[src/rtl/alu_mc_pkg.sv]
// alu_mc_pkg: opcodes, FSM state type and flag bundle shared by the alu_mc block.
// Optional feature macro: ALU_MC_MUL_EN (adds the MUL state when defined).
package alu_mc_pkg;

   localparam logic [3:0] OP_ADD = 4'h0;
   localparam logic [3:0] OP_ADC = 4'h1;
   localparam logic [3:0] OP_SUB = 4'h2;
   localparam logic [3:0] OP_SBC = 4'h3;
   localparam logic [3:0] OP_AND = 4'h4;
   localparam logic [3:0] OP_OR  = 4'h5;
   localparam logic [3:0] OP_XOR = 4'h6;
   localparam logic [3:0] OP_NOT = 4'h7;
   localparam logic [3:0] OP_LSR = 4'h8;
   localparam logic [3:0] OP_LSL = 4'h9;
   localparam logic [3:0] OP_ASR = 4'hA;
   localparam logic [3:0] OP_ROR = 4'hB;
   localparam logic [3:0] OP_MUL = 4'hC;

   typedef enum logic [1:0] {
      ST_IDLE  = 2'd0,
`ifdef ALU_MC_MUL_EN
      ST_MUL   = 2'd2,
`endif
      ST_SHIFT = 2'd1
   } state_t;

   typedef struct packed {
      logic z;
      logic n;
      logic c;
      logic v;
      logic bor;
   } flags_t;

   function automatic logic is_shift(input logic [3:0] op);
      return (op == OP_LSR) || (op == OP_LSL) || (op == OP_ASR) || (op == OP_ROR);
   endfunction

endpackage

[src/rtl/alu_mc_addsub.sv]
// alu_mc_addsub: combinational WIDTH-bit adder/subtractor with carry, overflow
// and borrow. Subtraction is a + ~b + ~bin, so the carry-out is ~borrow.
module alu_mc_addsub #(
   parameter int WIDTH = 8
) (
   input  logic [WIDTH-1:0] a,
   input  logic [WIDTH-1:0] b,
   input  logic             sub,
   input  logic             cin,
   output logic [WIDTH-1:0] sum,
   output logic             c,
   output logic             v,
   output logic             bor
);

   logic [WIDTH-1:0] bx;
   logic             cx;

   // Single adder serves both directions; overflow uses the effective b operand.
   always_comb begin
      bx       = sub ? ~b : b;
      cx       = sub ? ~cin : cin;
      {c, sum} = {1'b0, a} + {1'b0, bx} + {{WIDTH{1'b0}}, cx};
      v        = (a[WIDTH-1] == bx[WIDTH-1]) && (sum[WIDTH-1] != a[WIDTH-1]);
      bor      = sub & ~c;
   end

endmodule

[src/rtl/alu_mc.sv]
// alu_mc: multi-cycle ALU. Arithmetic/logic ops finish in one cycle, shifts move
// one bit per cycle, MUL is a WIDTH-step shift-and-add.
// Optional feature macro: ALU_MC_MUL_EN (undefined: opcode 1100 is reserved).
module alu_mc
   import alu_mc_pkg::*;
#(
   parameter int WIDTH = 8,
   parameter int SHW   = $clog2(WIDTH)
) (
   input  logic             clk,
   input  logic             rst,
   input  logic             in_valid,
   output logic             in_ready,
   input  logic [WIDTH-1:0] a,
   input  logic [WIDTH-1:0] b,
   input  logic             ext_cin,
   input  logic [3:0]       alu_op,
   output logic             out_valid,
   output logic [WIDTH-1:0] y,
   output logic             z,
   output logic             n,
   output logic             c,
   output logic             v,
   output logic             bor
);

   localparam logic [SHW:0] CNT_ONE = (SHW+1)'(1);

   state_t           state;
   logic [3:0]       op_q;
   logic [WIDTH-1:0] sh_q;
   logic [SHW:0]     cnt;
   flags_t           flg;

   logic [SHW-1:0]   shamt;
   logic [WIDTH-1:0] as_a, as_b, as_sum;
   logic             as_sub, as_cin, as_c, as_v, as_bor;
   logic [WIDTH-1:0] r_y;
   flags_t           r_f;
   logic [WIDTH-1:0] sh_nxt;
   logic             sh_out;

`ifdef ALU_MC_MUL_EN
   localparam logic [SHW:0] MUL_CYC = (SHW+1)'(WIDTH);
   logic [WIDTH-1:0] hi_q, lo_q, mcand_q;
   logic [WIDTH-1:0] hi_nxt, lo_nxt;
`endif

   assign shamt    = b[SHW-1:0];
   assign in_ready = (state == ST_IDLE) && !rst;
   assign z        = flg.z;
   assign n        = flg.n;
   assign c        = flg.c;
   assign v        = flg.v;
   assign bor      = flg.bor;

   // Shared adder operands: partial-sum add while multiplying, else the live request.
   always_comb begin
      as_a   = a;
      as_b   = b;
      as_sub = (alu_op == OP_SUB) || (alu_op == OP_SBC);
      as_cin = ((alu_op == OP_ADC) || (alu_op == OP_SBC)) ? ext_cin : 1'b0;
`ifdef ALU_MC_MUL_EN
      if (state == ST_MUL) begin
         as_a   = hi_q;
         as_b   = lo_q[0] ? mcand_q : '0;
         as_sub = 1'b0;
         as_cin = 1'b0;
      end
`endif
   end

   alu_mc_addsub #(.WIDTH(WIDTH)) u_addsub (
      .a   (as_a),
      .b   (as_b),
      .sub (as_sub),
      .cin (as_cin),
      .sum (as_sum),
      .c   (as_c),
      .v   (as_v),
      .bor (as_bor)
   );

   // Single-cycle result from the request being accepted (shift by 0 passes a through).
   always_comb begin
      r_y = '0;
      r_f = '0;
      case (alu_op)
         OP_ADD, OP_ADC, OP_SUB, OP_SBC: begin
            r_y     = as_sum;
            r_f.c   = as_c;
            r_f.v   = as_v;
            r_f.bor = as_bor;
         end
         OP_AND:                         r_y = a & b;
         OP_OR:                          r_y = a | b;
         OP_XOR:                         r_y = a ^ b;
         OP_NOT:                         r_y = ~a;
         OP_LSR, OP_LSL, OP_ASR, OP_ROR: r_y = a;
         default:                        r_y = '0;
      endcase
      r_f.z = (r_y == '0);
      r_f.n = r_y[WIDTH-1];
   end

   // One-bit shift step of the captured operand, plus the bit that falls out.
   always_comb begin
      sh_nxt = sh_q;
      sh_out = 1'b0;
      case (op_q)
         OP_LSR: begin sh_nxt = {1'b0, sh_q[WIDTH-1:1]};         sh_out = sh_q[0];       end
         OP_LSL: begin sh_nxt = {sh_q[WIDTH-2:0], 1'b0};         sh_out = sh_q[WIDTH-1]; end
         OP_ASR: begin sh_nxt = {sh_q[WIDTH-1], sh_q[WIDTH-1:1]}; sh_out = sh_q[0];       end
         OP_ROR: begin sh_nxt = {sh_q[0], sh_q[WIDTH-1:1]};       sh_out = sh_q[0];       end
         default: ;
      endcase
   end

`ifdef ALU_MC_MUL_EN
   // Shift-and-add step: {carry, sum} and the multiplier register shift right together.
   always_comb begin
      hi_nxt = {as_c, as_sum[WIDTH-1:1]};
      lo_nxt = {as_sum[0], lo_q[WIDTH-1:1]};
   end
`endif

   // Control FSM and result/flag registers; results hold until the next pulse.
   always_ff @(posedge clk) begin
      if (rst) begin
         state     <= ST_IDLE;
         op_q      <= '0;
         sh_q      <= '0;
         cnt       <= '0;
         y         <= '0;
         flg       <= '0;
         out_valid <= 1'b0;
`ifdef ALU_MC_MUL_EN
         hi_q      <= '0;
         lo_q      <= '0;
         mcand_q   <= '0;
`endif
      end else begin
         out_valid <= 1'b0;
         case (state)
            ST_IDLE: begin
               if (in_valid) begin
                  op_q <= alu_op;
                  if (is_shift(alu_op) && (shamt != '0)) begin
                     sh_q  <= a;
                     cnt   <= {1'b0, shamt};
                     state <= ST_SHIFT;
                  end
`ifdef ALU_MC_MUL_EN
                  else if (alu_op == OP_MUL) begin
                     hi_q    <= '0;
                     lo_q    <= b;
                     mcand_q <= a;
                     cnt     <= MUL_CYC;
                     state   <= ST_MUL;
                  end
`endif
                  else begin
                     y         <= r_y;
                     flg       <= r_f;
                     out_valid <= 1'b1;
                  end
               end
            end
            ST_SHIFT: begin
               sh_q <= sh_nxt;
               cnt  <= cnt - CNT_ONE;
               if (cnt == CNT_ONE) begin
                  y         <= sh_nxt;
                  flg       <= '{z: (sh_nxt == '0), n: sh_nxt[WIDTH-1], c: sh_out,
                                 v: 1'b0, bor: 1'b0};
                  out_valid <= 1'b1;
                  state     <= ST_IDLE;
               end
            end
`ifdef ALU_MC_MUL_EN
            ST_MUL: begin
               hi_q <= hi_nxt;
               lo_q <= lo_nxt;
               cnt  <= cnt - CNT_ONE;
               if (cnt == CNT_ONE) begin
                  y         <= lo_nxt;
                  flg       <= '{z: (lo_nxt == '0), n: lo_nxt[WIDTH-1], c: (hi_nxt != '0),
                                 v: 1'b0, bor: 1'b0};
                  out_valid <= 1'b1;
                  state     <= ST_IDLE;
               end
            end
`endif
            default: state <= ST_IDLE;
         endcase
      end
   end

endmodule

[config.mk]
export PLATFORM = asap7
export DESIGN_NAME = alu_mc
export DESIGN_NICKNAME = d
export VERILOG_FILES = /design/src/rtl/alu_mc_pkg.sv /design/src/rtl/alu_mc_addsub.sv /design/src/rtl/alu_mc.sv
export SDC_FILE = /design/constraint.sdc
export NUM_CORES = 1
export LEC_CHECK = 0
export ABC_CLOCK_PERIOD_IN_PS = 555
export BUFFER_PORTS_ARGS = -buffer_cell BUFx2_ASAP7_75t_R
export CORE_UTILIZATION = 43
export CORNER = BC
export DETAILED_ROUTE_END_ITERATION = 8
export PLACE_DENSITY = 0.69
export SLEW_MARGIN = 20
export SYNTH_ARGS = -nofsm -noshare
export SYNTH_HDL_FRONTEND = slang
export SYNTH_SLANG_ARGS = --single-unit
[constraint.sdc]
# times in ps, capacitances in fF
create_clock -name clk -period 555 [get_ports clk]
set_clock_uncertainty 15 [all_clocks]
set_input_delay 111 -clock clk [delete_from_list [all_inputs] [get_ports clk]]
set_output_delay 111 -clock clk [all_outputs]
set_load 2 [all_outputs]
After elaboration in Yosys (flattened, before gate mapping). Index checks and enable logic that the tools add are counted.

Register bits: 32. Bits of input ports: 24. Output and inout port bits: 15. Logic and storage cells: 96.

Add/subtract/negate cells: 3. Equal/unequal tests: 23. Muxes and demuxes: 29. Bitwise logic cells: 8. Reductions and logical operators: 22.

Operator list (count): $mux W8 (6); $pmux W8 S6 (1); $eq A4 B4 Y1 const B (8); $pmux W8 S2 (2); $pmux W8 S4 (1); $eq A4 B3 Y1 const B (4); $logic_not A8 Y1 (2); $not A8 Y8 (2); $mux W5 (3); $pmux W5 S2 (1); $add A8 B8 Y9 (1); $add A9 B1 Y9 (1); $and A8 B8 Y8 (1); $eq A4 B1 Y1 const B (2); $eq A4 B2 Y1 const B (2); $mux W4 (2); $or A8 B8 Y8 (1); $pmux W4 S2 (1); $reduce_or A4 Y1 (2); $xor A8 B8 Y8 (1); $mux W2 (3); $ne A2 B2 Y1 const B (3); $reduce_and A3 Y1 (2); $logic_or A1 B1 Y1 (5); other kinds (20) (28).

Logic depth before layout (Yosys ltp).
Depth in word-level cells: 12. Depth in mapped cells: 17. Depth with buffers taken out: 15.

Hierarchy. A second synthesis with hierarchy kept.

Cell total of the unflattened synthesis: 395. Area total of the unflattened synthesis: 45.942 um2.

By module, submodules not included: alu_mc (instances 1, cells each 289, area an instance 34.409 um2, sequential area each 8.748 um2); alu_mc_addsub (instances 1, cells each 106, area an instance 11.533 um2, sequential area each 0.000 um2).

Worst setup path after synthesis. Ideal clock, no wire load.

Path type: input to register. Start: input port alu_op[2]. End: register flg (netlist bit z). Setup time: 15.2 ps. Data arrival time: 444.1 ps. Data required time: 524.8 ps. Slack: 80.7 ps. Stages: 17. Buffers on the path: 2. Cells stage by stage: BUFx6f NOR2x2 BUFx3 NAND2x1 XNOR2x2 FAx1 INVx1 FAx1 INVx1 OR3x1 OA31x2 NAND2x1 XNOR2x2 AOI21x1 AND5x1 AO31x2 OA211x2.

Longest elaborated chain between the ends: 11. Elaborated cells between the ends (all ways): 33. Those cells by class: add/sub (2); eq/ne (12); mux (7); bitwise (1); reduce/logical (11).

RTL lines: from (decl) (RTL line alu_mc.sv:17) `input logic [3:0] alu_op,`; parallel branches: the longest is 11 deep, another holds $add A8 B8 Y9; to (signal assigned) (RTL line alu_mc.sv:164) `flg <= r_f;`; to (signal assigned) (RTL line alu_mc.sv:174) `flg <= '{z: (sh_nxt == '0), n: sh_nxt[WIDTH-1], c: sh_out,`; to (decl) (RTL line alu_mc.sv:33) `flags_t flg;`.

Parallel ways; which one is timed is not known. The select of a mux whose other input is x is not followed. A chain may end at the register's enable or synchronous reset.

Worst setup path in the final report. Ends and elaborated chain as after synthesis.

==> impl_metrics.yaml <==
setup_path:
  path_max_fanout: 17
  critical_path_class: "in -> reg"
  critPathCaptureType: "register"
  required_ps: 568
  crit_arrival_ps: 445
  start_kind: "primary input"
sta:
  finalSetupViolations: 0
  hold_violations: 0
  rsz0062_at_grt: "false"
  worst-slew-pin-transition_ps: 152.6
  clock.fmax_ghz: 2.315
  fin_crit_ps: 432.0
  tns_ps: 0
  finalMaxSlewViolations: 0
  slew_headroom_pct: 52.33
  whs_ps: 33.75
  fin_crit_sh_pct: 77.83
pwr:
  swShare_pct: 33.72
  power_frac_comb_pct: 45.6
  cellPowerDensity_nw_per_um2: 5606
  p_leak_nw: 33.17
  intPower_uw: 189.5
  peakVddDrop_mv: 2.048
  power_frac_clock_pct: 20.8
  seq_power_share_pct: 33.7
  p_switching_uw: 96.42
grt:
  grt_first_pass_wirelength_um: 1667
  grt_remaining_overflow: 0
  grt_max_degree: 28
  grt_pass1_vias: 3528
  grtUsageTotal_pct: 8.228
synth:
  syn-mean-instance-area_um2: 0.1131
  syn-instance-count: 419
  synth_cell_types: 41
  synth.ff_latch_count: 30
  synth_top_area_share_pct: 18.46
  yosys_warnings: 1
  synth_nets: 445
  yosysSeqAreaShare_pct: 18.46
  synth_top_cell_by_area: "DFFHQNx1"
  synth.top_cells.by_area: "DFFHQNx1 (18%), AO21x1 (7.4%), AND2x2 (6.1%), XNOR2x2 (6.1%), OA211x2 (5.7%)"
  synth_area_um2: 47.40
clocking:
  cts_buffer_depth: 2
  ctsResizeCount: 0
  htreeDepth: 2
  clock_latency_ps: 37
  cts_setup_buffers: 0
  clkTransAtPathRegs_ps: 21
  hold_buffers: 0
  cts_tree: "built"
  cts_root_buf: "BUFx2"
  numCtsBuffers: 5
  cts_sinks: 30
die:
  start_util_pct: 44.33
  die_h_um: 12.50
  rows: 38
  ioPinCount: 39
  fp.dieW_um: 12.50
  core_area_um2: 106.9
  die_area_um2: 156.2
final_layout:
  antenna_cells: 0
  syn_to_final_growth_pct: 7.597
  layout.nets: 462
  drive_gt1_share_pct: 41.88
  n_fill_cell: 575
  layoutNonFillerInstCount: 513
routing:
  ant_nets: 0
  wl_m3_um: 491
  wl_m2_um: 402
  routed-wl-m4_um: 111
  vias_per_cell: 7.433
  drt_iter0_drc: 126
  drtPass1Iterations: 4
  wl_per_cell_um: 1.986
  vias: 3813
  wirelength_um: 1019
  drc: 0
placement:
  port_buffers: 38
  routabilityCongestion: 0.5593
  dp.cells: 505
  dp_hpwl_um: 784
flow_run:
  drv_cap: 0
hold_path:
  worst_hold_path_type: "reg -> reg"
outcome:
  status: "finished, final reports clean"
## stage by stage
| step | power (mW) | utilization (%) | area, um2 | setup WS [ps] |
|---|---|---|---|---|
| after floorplan | 0.2131 | - | 47.40 | 80.67 |
| after global placement | 0.2282 | 46.96 | 50.21 | 85.89 |
| after detailed placement | 0.2291 | 46.96 | 50.21 | 80.24 |
| after CTS | 0.2864 | 47.70 | 51.00 | 124.5 |
| after global routing | 0.2952 | 47.70 | 51.00 | 111.4 |
| final | 0.2859 | 47.70 | 51.00 | 123.0 |
## sequential cells by signal, indices dropped and copies added, names as in the netlist
signal     flops
sh_q           8
y              8
cnt            4
op_q           4
bor            1
c              1
out_valid      1
state          1
v              1
z              1
## power by group through the flow
stage	registers, mW	clock network, mW	logic, mW
2_1_floorplan	0.0970	0	0.116
3_3_place_gp	0.0994	0	0.129
3_5_place_dp	0.0994	0	0.130
4_1_cts	0.0963	0.0604	0.130
5_1_grt	0.0968	0.0627	0.136
6_report	0.0963	0.0594	0.130
## kinds of logic (layout without fill, tap and decap cells)
logic type | count (synthesis) | after routing | share of synthesized area [%]
AO/OA/AOI/OAI | 141 | 141 | 34.42
XOR/XNOR | 27 | 27 | 9.166
adder cells (fa/ha/maj) | 5 | 5 | 1.692
buffers and inverters | 71 | 89 | 8.736
flip-flops | 30 | 30 | 18.46
AND/OR/NAND/NOR | 145 | 145 | 27.53
## synth_stat cells (all sizes together)
cell type  instances
OR4                5
OR3               25
MAJ                3
AND4               4
AOI221             1
OA221              1
AOI21             10
AOI22              2
OR2               13
DFFHQN            30
AO32               7
INV               41
OAI21              5
AO31               2
OA31               1
OA22               4
AO22               7
BUF               30
OA211             23
AND3              20
FA                 2
NOR2              18
AND2              34
AND5               1
AO221              7
AOI211             3
OAI22              1
NAND2             25
AO211              1
AO21              40
OA222              1
XNOR2             19
OA21              25
XOR2               8
## path summary, 6_finish.rpt
kind                                             from           endpoint  slack, ps  depth (start not counted)
worst max-delay path                        alu_op[2]     z$_SDFFE_PP0P_        123                         16
worst max register to register  state[0]$_SDFFE_PP0P_     z$_SDFFE_PP0P_        236                          6
worst min-delay path                y[0]$_SDFFE_PP0P_  y[0]$_SDFFE_PP0P_         34                          2
worst min register to register      y[0]$_SDFFE_PP0P_  y[0]$_SDFFE_PP0P_         34                          2
## cells in the final DEF (no fill, tap or decap), drive strengths merged, types with 4 or more instances in the layout
master  synthesis  final
AND4            4      4
AO21           40     40
AO22            7      7
XNOR2          19     19
AND2           34     34
NAND2          25     25
OA21           25     25
OAI21           5      5
INV            41     41
DFFHQN         30     30
OR4             5      5
XOR2            8      8
AO32            7      7
BUF            30     48
OR2            13     13
AND3           20     20
OA211          23     23
AOI21          10     10
NOR2           18     18
OA22            4      4
AO221           7      7
OR3            25     25
## routing by layer
metal	track usage, %	vias up	part of all wire [%]
M4	2.199	19	11
M5	1.056	0	1.4
M2	20.41	2043	39
M3	16.18	248	48
M6	0	0	0
M7	0	-	0
M1	-	1503	-
## cell type report
type                    instances  area, um2  area share, %
repair buffers                 40      2.945          5.775
multi-input cells             318      34.51          67.67
flip-flops and latches         30      8.748          17.15
clock buffers                   8     0.7873          1.544
inverters                      41      1.793          3.516
well taps                      76      2.216          4.345
## critical path, cell delays in order
cell	delay, ps
BUFx2	21
NOR2x2	14
BUFx3	28
OA21x2	21
FAx1	20
INVx1	26
FAx1	30
INVx1	15
OR3x1	22
OA31x2	22
NAND2x1	9
XNOR2x2	26
AOI21x1	11
AND5x1	30
AO31x2	16
OA211x2	19
No activity file was read; power rests on OpenSTA's default activity.
